The PDK used here is ASAP7 with modified .lib files: the timing, capacitance and power values were changed, while the .lef, .gds and wire RC files are unchanged. All results below are for the modified .lib, and differ from what the original PDK gives.

### src/rtl/excpt_sched_pkg.sv
// rtl/excpt_sched_pkg.sv - exception-type codes, exccodes, state encoding and decode helper
package excpt_sched_pkg;

    localparam logic [31:0] ZERO_WORD   = 32'h0000_0000;

    localparam logic [31:0] EXC_INT     = 32'h0000_0001;
    localparam logic [31:0] EXC_SYSCALL = 32'h0000_0008;
    localparam logic [31:0] EXC_ERET    = 32'h0000_000e;

    localparam logic [4:0]  EXCCODE_INT = 5'h00;
    localparam logic [4:0]  EXCCODE_SYS = 5'h08;
    localparam logic [4:0]  EXCCODE_RI  = 5'h0a;

    typedef enum logic [1:0] {
        ST_IDLE  = 2'd0,
        ST_DRAIN = 2'd1,
        ST_FLUSH = 2'd2,
        ST_HOLD  = 2'd3
    } state_t;

    typedef struct packed {
        logic [31:0] tgt;
        logic [4:0]  code;
        logic        eret;
    } dec_t;

    // A zero excptype only reaches decode when the internal irq is the
    // requester, so it shares the interrupt vector with EXC_INT.
    function automatic dec_t decode(input logic [31:0] excptype,
                                    input logic [31:0] epc,
                                    input logic [31:0] vec_exc,
                                    input logic [31:0] vec_int);
        dec_t d;
        d.tgt  = vec_exc;
        d.code = EXCCODE_RI;
        d.eret = 1'b0;
        case (excptype)
            EXC_SYSCALL: begin
                d.code = EXCCODE_SYS;
            end
            EXC_ERET: begin
                d.tgt  = epc;
                d.code = EXCCODE_INT;
                d.eret = 1'b1;
            end
            EXC_INT, ZERO_WORD: begin
                d.tgt  = vec_int;
                d.code = EXCCODE_INT;
            end
            default: ;
        endcase
        return d;
    endfunction

endpackage

### src/rtl/excpt_sched.sv
// rtl/excpt_sched.sv - registered exception/interrupt sequencer with drain, flush and hold window
//
// Ports:
//   clk, rst            clock, asynchronous active-high reset
//   excptype, epc       MEM-stage exception type and its PC (saved EPC for eret)
//   int_req, ie, exl, im  interrupt lines and CP0 Status fields
//   stall_req           memory busy; flush is held off while high
//   flush, pc_we, ejpc  one-cycle pipeline flush and PC redirect
//   epc_we, epc_out     CP0 EPC write strobe and data
//   cause_we, exccode   CP0 Cause.ExcCode write strobe and data
//   exl_set, exl_clr    Status.EXL set/clear strobes
//   busy                sequence in progress; stalls IF/ID
module excpt_sched
    import excpt_sched_pkg::*;
#(
    parameter int unsigned HOLD_CYC = 2,
    parameter logic [31:0] VEC_EXC  = 32'h0000_0040,
    parameter logic [31:0] VEC_INT  = 32'h0000_0050
) (
    input  logic        clk,
    input  logic        rst,
    input  logic [31:0] excptype,
    input  logic [31:0] epc,
    input  logic [5:0]  int_req,
    input  logic        ie,
    input  logic        exl,
    input  logic [5:0]  im,
    input  logic        stall_req,
    output logic        flush,
    output logic        pc_we,
    output logic [31:0] ejpc,
    output logic        epc_we,
    output logic [31:0] epc_out,
    output logic        cause_we,
    output logic [4:0]  exccode,
    output logic        exl_set,
    output logic        exl_clr,
    output logic        busy
);

    localparam logic [3:0] HOLD_LOAD = 4'(HOLD_CYC);

    state_t     state;
    state_t     state_nxt;
    logic [3:0] hold_cnt;
    logic       eret_q;
    logic       irq;
    logic       req;
    logic       capture;
    logic       go_flush;
    logic       cur_eret;
    dec_t       dec;

    assign irq      = (|(int_req & im)) & ie & ~exl;
    assign req      = (excptype != ZERO_WORD) | irq;
    assign dec      = decode(excptype, epc, VEC_EXC, VEC_INT);
    assign capture  = (state == ST_IDLE) & req;
    assign go_flush = (state_nxt == ST_FLUSH);
    // When flushing straight out of IDLE the class has not been latched yet.
    assign cur_eret = (state == ST_IDLE) ? dec.eret : eret_q;

    always_ff @(posedge clk or posedge rst) begin
        if (rst) begin
            state <= ST_IDLE;
        end else begin
            state <= state_nxt;
        end
    end

    always_comb begin
        state_nxt = state;
        case (state)
            ST_IDLE:  if (req) state_nxt = stall_req ? ST_DRAIN : ST_FLUSH;
            ST_DRAIN: if (!stall_req) state_nxt = ST_FLUSH;
            ST_FLUSH: state_nxt = ST_HOLD;
            ST_HOLD:  if (hold_cnt == 4'd1) state_nxt = ST_IDLE;
            default:  state_nxt = ST_IDLE;
        endcase
    end

    always_ff @(posedge clk or posedge rst) begin
        if (rst) begin
            flush    <= 1'b0;
            pc_we    <= 1'b0;
            epc_we   <= 1'b0;
            cause_we <= 1'b0;
            exl_set  <= 1'b0;
            exl_clr  <= 1'b0;
            busy     <= 1'b0;
            ejpc     <= ZERO_WORD;
            epc_out  <= ZERO_WORD;
            exccode  <= 5'd0;
            eret_q   <= 1'b0;
            hold_cnt <= 4'd0;
        end else begin
            flush    <= go_flush;
            pc_we    <= go_flush;
            epc_we   <= go_flush & ~cur_eret;
            cause_we <= go_flush & ~cur_eret;
            exl_set  <= go_flush & ~cur_eret;
            exl_clr  <= go_flush & cur_eret;
            busy     <= (state_nxt != ST_IDLE);

            if (capture) begin
                ejpc    <= dec.tgt;
                exccode <= dec.code;
                eret_q  <= dec.eret;
                epc_out <= epc;
            end

            if (state == ST_FLUSH) begin
                hold_cnt <= HOLD_LOAD;
            end else if (state == ST_HOLD) begin
                hold_cnt <= hold_cnt - 4'd1;
            end
        end
    end

endmodule

### config.mk
export PLATFORM = asap7
export DESIGN_NAME = excpt_sched
export DESIGN_NICKNAME = d
export VERILOG_FILES = /design/src/rtl/excpt_sched_pkg.sv /design/src/rtl/excpt_sched.sv
export SDC_FILE = /design/constraint.sdc
export NUM_CORES = 1
export LEC_CHECK = 0
export ABC_AREA = 1
export ABC_CLOCK_PERIOD_IN_PS = 243
export BUFFER_PORTS_ARGS = -buffer_cell BUFx2_ASAP7_75t_R
export CAP_MARGIN = 20
export CORE_AREA = 1 1 12.8 13
export CORNER = TC
export DETAILED_ROUTE_END_ITERATION = 10
export DIE_AREA = 0 0 13.8 14
export GPL_ROUTABILITY_DRIVEN = 0
export PLACE_DENSITY = 0.78
export SETUP_SLACK_MARGIN = 5.0
export SKIP_CTS_REPAIR_TIMING = 1
export SYNTH_ARGS = -nofsm -noshare
export SYNTH_HDL_FRONTEND = slang
export SYNTH_SLANG_ARGS = --single-unit
export TC_NLDM_LIB_FILES = /design/modified/asap7sc7p5t_AO_RVT_TT_nldm_211120.lib /design/modified/asap7sc7p5t_INVBUF_RVT_TT_nldm_220122.lib /design/modified/asap7sc7p5t_OA_RVT_TT_nldm_211120.lib /design/modified/asap7sc7p5t_SIMPLE_RVT_TT_nldm_211120.lib /design/modified/asap7sc7p5t_SEQ_RVT_TT_nldm_220123.lib
export TNS_END_PERCENT = 5
### constraint.sdc
# times in ps, capacitances in fF
create_clock -name clk -period 243 [get_ports clk]
set_input_delay 24.3 -clock clk [delete_from_list [all_inputs] [get_ports clk]]
set_output_delay 24.3 -clock clk [all_outputs]
set_load 2 [all_outputs]
### asap7_excerpts/config.mk
# Some lines of asap7/config.mk
# The design's config.mk overrides what is set with ?=.
export DONT_USE_CELLS          = *x1p*_ASAP7* *xp*_ASAP7*
export DONT_USE_CELLS          += SDF* ICG*
export PLACE_DENSITY ?= 0.60
export MIN_ROUTING_LAYER       ?= M2
export MIN_CLK_ROUTING_LAYER   ?= M4
export MAX_ROUTING_LAYER       ?= M7
### asap7_excerpts/tech.lef
# Some lines of asap7/lef/asap7_tech_1x_201209.lef
LAYER M1
  TYPE ROUTING ;
  DIRECTION VERTICAL ;
  PITCH 0.036 ;
  WIDTH 0.018 ;
END M1
LAYER M2
  TYPE ROUTING ;
  DIRECTION HORIZONTAL ;
  WIDTH 0.018 ;
  PITCH 0.045 0.036 ;
END M2
LAYER M3
  TYPE ROUTING ;
  DIRECTION VERTICAL ;
  PITCH 0.036 ;
  WIDTH 0.018 ;
END M3
LAYER M4
  TYPE ROUTING ;
  DIRECTION HORIZONTAL ;
  PITCH 0.048 ;
  WIDTH 0.024 ;
END M4
LAYER M5
  TYPE ROUTING ;
  DIRECTION VERTICAL ;
  PITCH 0.048 ;
  WIDTH 0.024 ;
END M5
LAYER M6
  TYPE ROUTING ;
  DIRECTION HORIZONTAL ;
  PITCH 0.064 ;
  WIDTH 0.032 ;
END M6
LAYER M7
  TYPE ROUTING ;
  DIRECTION VERTICAL ;
  PITCH 0.064 ;
  WIDTH 0.032 ;
  TYPE ROUTING ;
  DIRECTION VERTICAL ;
END M7
# Some lines of asap7/lef/asap7sc7p5t_28_R_1x_220121a.lef
SITE asap7sc7p5t
  CLASS CORE ;
  SIZE 0.054 BY 0.270 ;
END asap7sc7p5t
### asap7_excerpts/setRC.tcl
# Some lines of asap7/setRC.tcl
# kohm/um and fF/um, for estimates until the routed wires are extracted.
set_layer_rc -layer M2 -resistance 4.62311E-02 -capacitance 1.84542E-01
set_layer_rc -layer M3 -resistance 3.63251E-02 -capacitance 1.53955E-01
set_layer_rc -layer M4 -resistance 2.03083E-02 -capacitance 1.89434E-01
set_layer_rc -layer M5 -resistance 1.93005E-02 -capacitance 1.71593E-01
set_layer_rc -layer M6 -resistance 1.18619E-02 -capacitance 1.76146E-01
set_layer_rc -layer M7 -resistance 1.25311E-02 -capacitance 1.47030E-01
set_wire_rc -signal -resistance 3.23151E-02 -capacitance 1.73323E-01
set_wire_rc -clock -resistance 5.13971E-02 -capacitance 1.44549E-01
### asap7_excerpts/modified/cells.lib
/* modified .lib (not the original values) */
/* An excerpt, not the whole library; the values are the modified ones that the flow read. It holds,
   for a selection of cell families, the type with the most instances after synthesis. It also
   covers part of the worst setup path after synthesis. Some of that path's arcs have their delay
   table, with only the index points near the path's slews and loads. Of an arc's conditions, only
   those that set its delay on the path are kept. The other tables are samples, cut to their first
   index points. Units and nominal conditions, the same in each file, are given once. Other cells,
   attributes and tables are omitted. */
/* /design/modified/asap7sc7p5t_AO_RVT_TT_nldm_211120.lib (modified) */
library (asap7sc7p5t_AO_RVT_TT_nldm_211120) {
  delay_model : table_lookup;
  capacitive_load_unit (1,ff);
  leakage_power_unit : "1pW";
  time_unit : "1ps";
  voltage_unit : "1V";
  nom_voltage : 0.7;
  lu_table_template (delay_template_7x7_x1) {
    variable_1 : input_net_transition;
    variable_2 : total_output_net_capacitance;
  }
  cell (AO21x1_ASAP7_75t_R) {
    area : 0.08748;
    leakage_power () {
      value : 117.693;
    }
    pin (Y) {
      direction : output;
      function : "(A1 * A2) + (B)";
      timing () {
        related_pin : "A1";
        timing_sense : positive_unate;
        timing_type : combinational;
        cell_rise (delay_template_7x7_x1) {
          index_1 ("5, 10");
          index_2 ("0.72, 1.44, 2.88");
          values ( \
            "16.9968, 20.3328, 26.3947", \
            "18.1262, 21.4606, 27.5169" \
          );
        }
      }
    }
    pin (A1) {
      direction : input;
      capacitance : 0.539344;
    }
    pin (A2) {
      direction : input;
      capacitance : 0.552919;
    }
    pin (B) {
      direction : input;
      capacitance : 0.553615;
    }
  }
}
/* /design/modified/asap7sc7p5t_INVBUF_RVT_TT_nldm_220122.lib (modified) */
library (asap7sc7p5t_INVBUF_RVT_TT_nldm_211120) {
  lu_table_template (delay_template_7x7_x1) {
    variable_1 : input_net_transition;
    variable_2 : total_output_net_capacitance;
  }
  power_lut_template (power_template_7x7_x1) {
    variable_1 : input_transition_time;
    variable_2 : total_output_net_capacitance;
  }
  cell (BUFx2_ASAP7_75t_R) {
    area : 0.0729;
    leakage_power () {
      value : 109.141;
    }
    pin (Y) {
      direction : output;
      function : "A";
      timing () {
        related_pin : "A";
        timing_sense : positive_unate;
        timing_type : combinational;
        cell_fall (delay_template_7x7_x1) {
          index_1 ("10, 20");
          index_2 ("2.88, 5.76, 11.52");
          values ( \
            "14.1671, 17.3777, 23.2817", \
            "16.3597, 19.5295, 25.4957" \
          );
        }
      }
    }
    pin (A) {
      direction : input;
      capacitance : 0.582364;
    }
  }
  cell (INVx1_ASAP7_75t_R) {
    area : 0.04374;
    leakage_power () {
      value : 63.4369;
    }
    pin (Y) {
      direction : output;
      function : "!A";
      timing () {
        related_pin : "A";
        timing_sense : negative_unate;
        timing_type : combinational;
        cell_rise (delay_template_7x7_x1) {
          index_1 ("10, 20");
          index_2 ("2.88, 5.76");
          values ( \
            "14.1966, 23.5652", \
            "17.355, 26.6151" \
          );
        }
      }
      internal_power () {
        related_pin : "A";
        rise_power (power_template_7x7_x1) {
          index_1 ("5, 10");
          index_2 ("0.72, 1.44, 2.88");
          values ( \
            "0.184796, 0.189631, 0.192897", \
            "0.17668, 0.181242, 0.182639" \
          );
        }
      }
    }
    pin (A) {
      direction : input;
      capacitance : 0.731515;
    }
  }
}
/* /design/modified/asap7sc7p5t_OA_RVT_TT_nldm_211120.lib (modified) */
library (asap7sc7p5t_OA_RVT_TT_nldm_211120) {
  lu_table_template (delay_template_7x7_x1) {
    variable_1 : input_net_transition;
    variable_2 : total_output_net_capacitance;
  }
  power_lut_template (power_template_7x7_x1) {
    variable_1 : input_transition_time;
    variable_2 : total_output_net_capacitance;
  }
  cell (OAI21x1_ASAP7_75t_R) {
    area : 0.11664;
    leakage_power () {
      value : 210.127;
    }
    pin (Y) {
      direction : output;
      function : "(!A1 * !A2) + (!B)";
      timing () {
        related_pin : "A1";
        timing_sense : negative_unate;
        timing_type : combinational;
        cell_fall (delay_template_7x7_x1) {
          index_1 ("20, 40, 80");
          index_2 ("0.72, 1.44, 2.88");
          values ( \
            "7.009, 8.70826, 11.7116", \
            "8.69627, 10.7751, 14.3114", \
            "10.8911, 13.6542, 18.1532" \
          );
        }
      }
      timing () {
        related_pin : "B";
        timing_sense : negative_unate;
        timing_type : combinational;
        when : "(!A1 * A2)";
        cell_rise (delay_template_7x7_x1) {
          index_1 ("10, 20");
          index_2 ("0.72, 1.44");
          values ( \
            "5.0937, 6.181", \
            "6.74047, 8.22526" \
          );
        }
      }
      internal_power () {
        related_pin : "B";
        when : "(!A1 * A2)";
        rise_power (power_template_7x7_x1) {
          index_1 ("5, 10, 20");
          index_2 ("0.72, 1.44");
          values ( \
            "0.554226, 0.560179", \
            "0.538083, 0.548863", \
            "0.531067, 0.534218" \
          );
        }
      }
    }
    pin (A1) {
      direction : input;
      capacitance : 1.03453;
    }
    pin (A2) {
      direction : input;
      capacitance : 0.885822;
    }
    pin (B) {
      direction : input;
      capacitance : 1.16314;
    }
  }
}
/* /design/modified/asap7sc7p5t_SIMPLE_RVT_TT_nldm_211120.lib (modified) */
library (asap7sc7p5t_SIMPLE_RVT_TT_nldm_211120) {
  lu_table_template (delay_template_7x7_x1) {
    variable_1 : input_net_transition;
    variable_2 : total_output_net_capacitance;
  }
  cell (AND2x2_ASAP7_75t_R) {
    area : 0.08748;
    pin (Y) {
      direction : output;
      function : "(A * B)";
      timing () {
        related_pin : "A";
        timing_sense : positive_unate;
        timing_type : combinational;
        cell_fall (delay_template_7x7_x1) {
          index_1 ("10, 20");
          index_2 ("2.88, 5.76");
          values ( \
            "22.7079, 27.4776", \
            "25.9637, 30.7657" \
          );
        }
      }
    }
    pin (A) {
      direction : input;
      capacitance : 0.68149;
    }
    pin (B) {
      direction : input;
      capacitance : 0.742114;
    }
  }
  cell (AND3x1_ASAP7_75t_R) {
    area : 0.08748;
    leakage_power () {
      value : 73.5548;
    }
    pin (Y) {
      direction : output;
      function : "(A * B * C)";
    }
    pin (A) {
      direction : input;
      capacitance : 0.831555;
    }
    pin (B) {
      direction : input;
      capacitance : 0.779751;
    }
    pin (C) {
      direction : input;
      capacitance : 0.778729;
    }
  }
  cell (NAND2x1_ASAP7_75t_R) {
    area : 0.08748;
    leakage_power () {
      value : 111.307;
    }
    pin (Y) {
      direction : output;
      function : "(!A) + (!B)";
      timing () {
        related_pin : "A";
        timing_sense : negative_unate;
        timing_type : combinational;
        cell_rise (delay_template_7x7_x1) {
          index_1 ("5, 10");
          index_2 ("0.72, 1.44, 2.88");
          values ( \
            "9.44316, 12.1406, 17.4017", \
            "11.0042, 13.7901, 19.0337" \
          );
        }
      }
    }
    pin (A) {
      direction : input;
      capacitance : 1.28724;
    }
    pin (B) {
      direction : input;
      capacitance : 1.28743;
    }
  }
  cell (NOR2x1_ASAP7_75t_R) {
    area : 0.08748;
    leakage_power () {
      value : 73.8565;
    }
    pin (Y) {
      direction : output;
      function : "(!A * !B)";
      timing () {
        related_pin : "A";
        timing_sense : negative_unate;
        timing_type : combinational;
        cell_rise (delay_template_7x7_x1) {
          index_1 ("5, 10, 20");
          index_2 ("0.72, 1.44, 2.88");
          values ( \
            "7.69181, 10.017, 14.5977", \
            "8.93795, 11.2815, 15.886", \
            "10.9165, 13.5242, 18.1535" \
          );
        }
      }
    }
    pin (A) {
      direction : input;
      capacitance : 1.2517;
    }
    pin (B) {
      direction : input;
      capacitance : 1.27147;
    }
  }
  cell (OR4x1_ASAP7_75t_R) {
    area : 0.10206;
    leakage_power () {
      value : 66.6202;
    }
    pin (Y) {
      direction : output;
      function : "(A) + (B) + (C) + (D)";
      timing () {
        related_pin : "A";
        timing_sense : positive_unate;
        timing_type : combinational;
        cell_rise (delay_template_7x7_x1) {
          index_1 ("5, 10");
          index_2 ("0.72, 1.44, 2.88");
          values ( \
            "14.4413, 17.7216, 23.9522", \
            "16.2548, 19.5196, 25.756" \
          );
        }
      }
    }
    pin (A) {
      direction : input;
      capacitance : 0.727333;
    }
    pin (B) {
      direction : input;
      capacitance : 0.673263;
    }
    pin (C) {
      direction : input;
      capacitance : 0.668288;
    }
    pin (D) {
      direction : input;
      capacitance : 0.692023;
    }
  }
  cell (TIEHIx1_ASAP7_75t_R) {
    area : 0.04374;
    leakage_power () {
      value : 1.08727;
    }
    pin (H) {
      direction : output;
      function : "1";
    }
  }
}
/* /design/modified/asap7sc7p5t_SEQ_RVT_TT_nldm_220123.lib (modified) */
library (asap7sc7p5t_SEQ_RVT_TT_nldm_220123) {
  lu_table_template (delay_template_7x7) {
    variable_1 : input_net_transition;
    variable_2 : total_output_net_capacitance;
  }
  power_lut_template (passive_power_template_7x1) {
    variable_1 : input_transition_time;
  }
  cell (DFFASRHQNx1_ASAP7_75t_R) {
    area : 0.37908;
    leakage_power () {
      value : 251.043;
    }
    pin (QN) {
      direction : output;
      function : "IQN";
      timing () {
        related_pin : "CLK";
        timing_sense : non_unate;
        timing_type : rising_edge;
        cell_fall (delay_template_7x7) {
          index_1 ("5, 10, 20");
          index_2 ("0.72, 1.44, 2.88");
          values ( \
            "38.7141, 43.0184, 49.7399", \
            "39.9806, 44.2948, 51.0196", \
            "42.465, 46.7805, 53.5066" \
          );
        }
      }
    }
    pin (CLK) {
      direction : input;
      capacitance : 0.64343;
      internal_power () {
        when : "(!D * !RESETN * !SETN * !QN)";
        rise_power (passive_power_template_7x1) {
          index_1 ("5, 10, 20");
          values ( \
            "0.469945, 0.46483, 0.456241" \
          );
        }
      }
    }
    pin (D) {
      direction : input;
      capacitance : 0.780734;
    }
    pin (RESETN) {
      direction : input;
      capacitance : 1.02831;
    }
    pin (SETN) {
      direction : input;
      capacitance : 1.50044;
    }
    ff (IQN,IQNN) {
      clear : "!SETN";
      clocked_on : "CLK";
      next_state : "!D";
      preset : "!RESETN";
    }
  }
}
Results with the modified .lib:
* Word level (Yosys, flattened, before mapping)
Cells that the tools add are included.
** Operators by class
- Bitwise gates (word level) :: 9
- Reductions and logical operators :: 8
- Equality and inequality tests :: 8
- $add $sub $neg :: 1
- Muxes and demuxes :: 11
** Operators by type and width (count)
- $eq 32x4->1 const B :: 2
- $pmux 32 s2 :: 1
- $eq 32x1->1 const B :: 1
- $logic_not 32->1 :: 1
- $reduce_bool 32->1 :: 1
- $mux 2 :: 4
- $mux 4 :: 2
- $pmux 2 s4 :: 1
- $pmux 4 s2 :: 1
- $and 6x6->6 :: 1
- $eq 2x2->1 const B :: 3
- $reduce_or 6->1 :: 1
- $and 1x1->1 :: 5
- $eq 4x1->1 const B :: 1
- $reduce_bool 2->1 :: 2
- $sub 4x1->4 const B :: 1
- $reduce_or 3->1 :: 1
- $eq 2x1->1 const B :: 1
- $logic_not 2->1 :: 1
- $mux 1 :: 2
- $not 1->1 :: 2
- $reduce_or 2->1 :: 1
- $or 1x1->1 :: 1
** Word-level totals
- Output and inout bits :: 76
- Register bits :: 80
- Logic and storage cells :: 47
- Input port bits :: 81

* Depth between registers and ports, before layout
- Word-level depth :: 9
- Depth in mapped cells :: 9
- Mapped depth without buffers :: 8

* Worst setup path before layout
OpenSTA, ideal clock, no wires.
- Kind :: flip-flop to flip-flop
- Start point :: register state[1]
- End point :: register ejpc[0]
- Required time :: 228.2 ps
- Clock period less this slack :: 178.2 ps
- Slack :: 64.8 ps
- Path buffers :: 3
- Stages on the path, launching flop included :: 8
- Arrival :: 163.5 ps
- Setup time :: 14.8 ps
- Cell sequence :: DFFASRHQNx1 -> BUFx2 -> AND2x2 -> INVx1 -> BUFx2 -> BUFx2 -> OAI21x1 -> OAI21x1
** Between the ends
- Cells in the longest elaborated chain, start to end :: 2
** Ends and longest elaborated chain
- start: declaration :: RTL line excpt_sched.sv:43 : state_t state;
- start signal: assignment :: RTL line excpt_sched.sv:66 : state <= state_nxt;
- $logic_not 2->1 :: RTL line excpt_sched.sv:57 : assign capture = (state == ST_IDLE) & req;
- $and 1x1->1 :: RTL line excpt_sched.sv:57
- end signal: assignment :: RTL line excpt_sched.sv:105 : ejpc <= dec.tgt;
- end: declaration :: RTL line excpt_sched.sv:31 : output logic [31:0] ejpc,
Every way passes these cells.
A chain may end at the register's enable or synchronous reset.

* Final worst setup path
- Start point :: register state[1]
- End point :: register epc_out[11]
** Between the ends
- Cells in the longest elaborated chain, start to end :: 2
** Ends and longest elaborated chain
- $logic_not 2->1 :: RTL line excpt_sched.sv:57
- $and 1x1->1 :: RTL line excpt_sched.sv:57
- end signal: assignment :: RTL line excpt_sched.sv:108 : epc_out <= epc;
- end: declaration :: RTL line excpt_sched.sv:33 : output logic [31:0] epc_out,
Every way passes these cells.

* Use of the excerpt's cells after synthesis
** Cells by type
- OAI21x1 :: count 144, area 16.796 um^2
- INVx1 :: count 129, area 5.642 um^2
- DFFASRHQNx1 :: count 77, area 29.189 um^2
- NOR2x1 :: count 17, area 1.487 um^2
- NAND2x1 :: count 16, area 1.400 um^2
- BUFx2 :: count 16, area 1.166 um^2
- AND3x1 :: count 4, area 0.350 um^2
- AO21x1 :: count 4, area 0.350 um^2
- AND2x2 :: count 2, area 0.175 um^2
- OR4x1 :: count 1, area 0.102 um^2
- TIEHIx1 :: count 1, area 0.044 um^2
- types not in the excerpt (16) :: count 47, area 6.109 um^2
- all cells :: count 458, area 62.811 um^2

* Worst setup path after synthesis, arc by arc
OpenSTA, ideal clock, no wires.
** Start of the path
- Kind :: flip-flop to flip-flop
- Launch clock arrival :: 0.0 ps
** Arcs
- DFFASRHQNx1 :: arc CLK -> QN, transitions rise -> fall, slew at the input 0.0 ps, fanout 1, load capacitance 0.58 fF, arc delay 36.6 ps
- BUFx2 :: arc A -> Y, transitions fall -> fall, slew at the input 14.8 ps, fanout 8, load capacitance 6.99 fF, arc delay 19.7 ps
- AND2x2 :: arc A -> Y, transitions fall -> fall, slew at the input 16.9 ps, fanout 3, load capacitance 3.59 fF, arc delay 26.1 ps
- INVx1 :: arc A -> Y, transitions fall -> rise, slew at the input 15.4 ps, fanout 5, load capacitance 3.13 fF, arc delay 16.7 ps
- BUFx2 :: arc A -> Y, transitions rise -> rise, slew at the input 25.0 ps, fanout 10, load capacitance 8.99 fF, arc delay 24.0 ps
- BUFx2 :: arc A -> Y, transitions rise -> rise, slew at the input 26.2 ps, fanout 10, load capacitance 10.35 fF, arc delay 25.9 ps
- OAI21x1 :: arc A1 -> Y, transitions rise -> fall, slew at the input 29.8 ps, fanout 1, load capacitance 1.16 fF, arc delay 9.0 ps
- OAI21x1 :: arc B -> Y, transitions fall -> rise, slew at the input 11.1 ps, fanout 1, load capacitance 0.78 fF, arc delay 5.4 ps
** End of the path
- Arrival :: 163.5 ps
- Required time :: 228.2 ps
- Slack :: 64.8 ps

Results with the modified .lib:
==> flow_summary.json <==
{
  "nFillCells": 722,
  "fin_nets": 796,
  "fin_area_um2": 83.7,
  "grt_setup_unrepaired": "no",
  "rr_endpoint": "epc_out[11]",
  "hold_viol": 0,
  "whs_endpoint": "state[1]",
  "power_leakage_nw": 61.3,
  "arrival_ps": 209,
  "fin_crit_sh_pct": 75.6,
  "drive_gt1_share_pct": 34.0,
  "overflow": 0,
  "dp_hpwl_mm": 1.01,
  "ys_seq_elements": 77,
  "min_from": "stall_req",
  "skew_ps": 2.95,
  "reg2reg_depth": 6,
  "crit_path_end_kind": "flop",
  "drtIter0Drc": 72,
  "rows": 44,
  "grt_pass1_vias": 4504,
  "post-route-drc-count": 0,
  "critPathSlowestCell": "DFFASRHQNx1",
  "cts_tree": "done",
  "status": "complete, no violations",
  "track_usage_pct": 8.31,
  "finalSetupTns_ps": 0,
  "clockBufferDepth": 2,
  "synth_cells": 458,
  "clk-insertion-delay-late_ps": 39,
  "clock-sinks": 77,
  "start_kind": "flop",
  "num_vias": 4700,
  "maxSlewViolCount": 0,
  "wl_mm": 1.29,
  "vias_per_cell": 5.82,
  "placed_cell_area_um2": 78.8,
  "die_y_um": 14,
  "setup-violations-final": 0,
  "irDropWorstVdd_uv": 7910,
  "r2r_start": "state[1]",
  "synth_area_per_cell_um2": 0.137,
  "cts_buffers": 9,
  "crit_required_ps": 268,
  "fmax_ghz": 5.45,
  "cpPeakStageDelay_ps": 41,
  "yosysSeqAreaShare_pct": 46.5,
  "crit_fanout": 20,
  "yosysWarnings": 1,
  "core_um2": 140,
  "drv_cap": 0,
  "grt_pass1_wl_mm": 2.11,
  "ios": 157,
  "ant_nets": 0,
  "tightest_slew_ps": 129,
  "cp_common_cell": "BUFx3",
  "diodes": 0,
  "m4_length_um": 154,
  "hold_class": "primary input to flop",
  "syn_to_final_growth_pct": 33.2,
  "wl_m2_um": 466,
  "slew_headroom_pct": 59.7,
  "r2r_slack_ps": 59,
  "io_buffers": 153,
  "htreeDepth": 3,
  "die_w_um": 13.8,
  "dr.pass1.iters": 2,
  "clk_pin_slew_ps": 18,
  "power.density_nw_per_um2": 27400,
  "synth.distinct_cells": 27,
  "syn_area_um2": 62.8,
  "cts_root_buffer": "BUFx4",
  "hold_depth": 4,
  "path_cells": "BUFx3, AND2x2, OA31x2, INVx2, BUFx3, OAI21x1",
  "post_drt_wl_per_cell_um": 1.60,
  "start_util_pct": 44.9,
  "grt_max_degree": 78,
  "wl_m3_um": 617,
  "critPathKind": "flop to flop",
  "die_area_um2": 193,
  "min_period_ps": 184
}
-- worst max-delay path by stage --
stage                             from          end  cells past startpoint
after global placement    excptype[20]      ejpc[0]                      9
after global routing          state[1]   epc_out[8]                      6
final                         state[1]  epc_out[11]                      6
after floorplan               state[1]      ejpc[0]                      7
after detailed placement  excptype[16]      ejpc[3]                      9
after CTS                     state[1]      ejpc[3]                      6
-- report_power, final --
group	switching [mW]	internal (mW)	leakage, nW
Sequential	0.0410	0.793	10.6
Clock	0.174	0.342	2.76
Combinational	0.483	0.455	47.9
-- worst max-delay path: cells and delay by family, from the launching register on --
family / cells / cell delay [ps]
buffers and inverters: 3 / 47
AOI/OAI and AO/OA: 2 / 45
DFF: 1 / 41
and+or+nand+nor: 1 / 28
-- cell families (layout without fill, tap and decap cells) --
family / count (synthesis) / count (layout) / share of synthesized area, %
AOI/OAI and AO/OA: 153 / 153 / 28.7
buffers and inverters: 159 / 343 / 12.8
and+or+nand+nor: 67 / 67 / 11.8
other: 2 / 80 / 0.139
DFF: 77 / 77 / 46.5
-- sequential cells by signal (all words and copies together), names as in the netlist, 2 cells and up --
signal	cells
state	2
hold_cnt	4
epc_out	32
ejpc	32
exccode	2
-- through the flow --
step                power (mW)  hold WS [ps]  worst slack, ps  instances  utilization [%]
global route              2.35          4.99             54.3        808             59.8
detailed placement        1.78          40.8             37.8        760             56.3
finish                    2.29          6.64             59.4        808             59.8
floorplan                 1.52          26.9             64.8        536                -
global placement          1.76          40.0             40.9        760             56.3
CTS                       2.28         -3.59             62.7        776             58.2
-- per-layer routing --
metal | share of wire, % | up-vias | GRT usage [%]
M1 | - | 1820 | -
M2 | 36 | 2480 | 18.1
M3 | 48 | 329 | 16.2
M4 | 12 | 71 | 3.74
M5 | 4.1 | 0 | 2.71
M6 | 0 | 0 | 0
M7 | 0 | - | 0
-- cells in the final DEF (no fill, tap or decap), drive strengths merged, types with 3 or more instances in the layout --
master     count
BUF          208
OAI21        144
INV          134
DFFASRHQN     77
TIEHI         77
NOR2          30
NAND2         23
AND3           4
AO21           4
OA31           3
TIELO          3
AND2           3
-- synth_stat cells --
master	n	area (um2)
NOR2x1	17	1.49
AND2x2	2	0.175
OA21x2	1	0.102
NOR3x1	1	0.160
OAI21x1	144	16.8
AND4x1	1	0.102
NOR2x2	13	1.90
BUFx3	9	0.787
OR4x1	1	0.102
OA31x2	3	0.656
NAND3x2	1	0.292
AO21x1	4	0.350
OR3x1	1	0.0875
AND2x4	1	0.146
NAND2x2	7	1.02
OR2x2	1	0.0875
OAI22x1	1	0.146
DFFASRHQNx1	77	29.2
INVx2	3	0.175
TIEHIx1	1	0.0437
BUFx6f	2	0.292
AND3x1	4	0.350
TIELOx1	1	0.0437
BUFx2	16	1.17
INVx1	129	5.64
NAND2x1	16	1.40
AND5x1	1	0.117
-- cell type report --
class | count | area (um2) | share of cell area, %
Inverter | 132 | 5.85 | 6.99
Sequential cell | 77 | 29.2 | 34.9
Timing Repair Buffer | 195 | 14.5 | 17.4
Tie cell | 80 | 3.50 | 4.18
Tap cell | 88 | 2.57 | 3.07
Clock inverter | 3 | 0.496 | 0.592
Multi-Input combinational cell | 220 | 25.5 | 30.4
Clock buffer | 13 | 2.08 | 2.49
(Power assumes the default switching activity.)
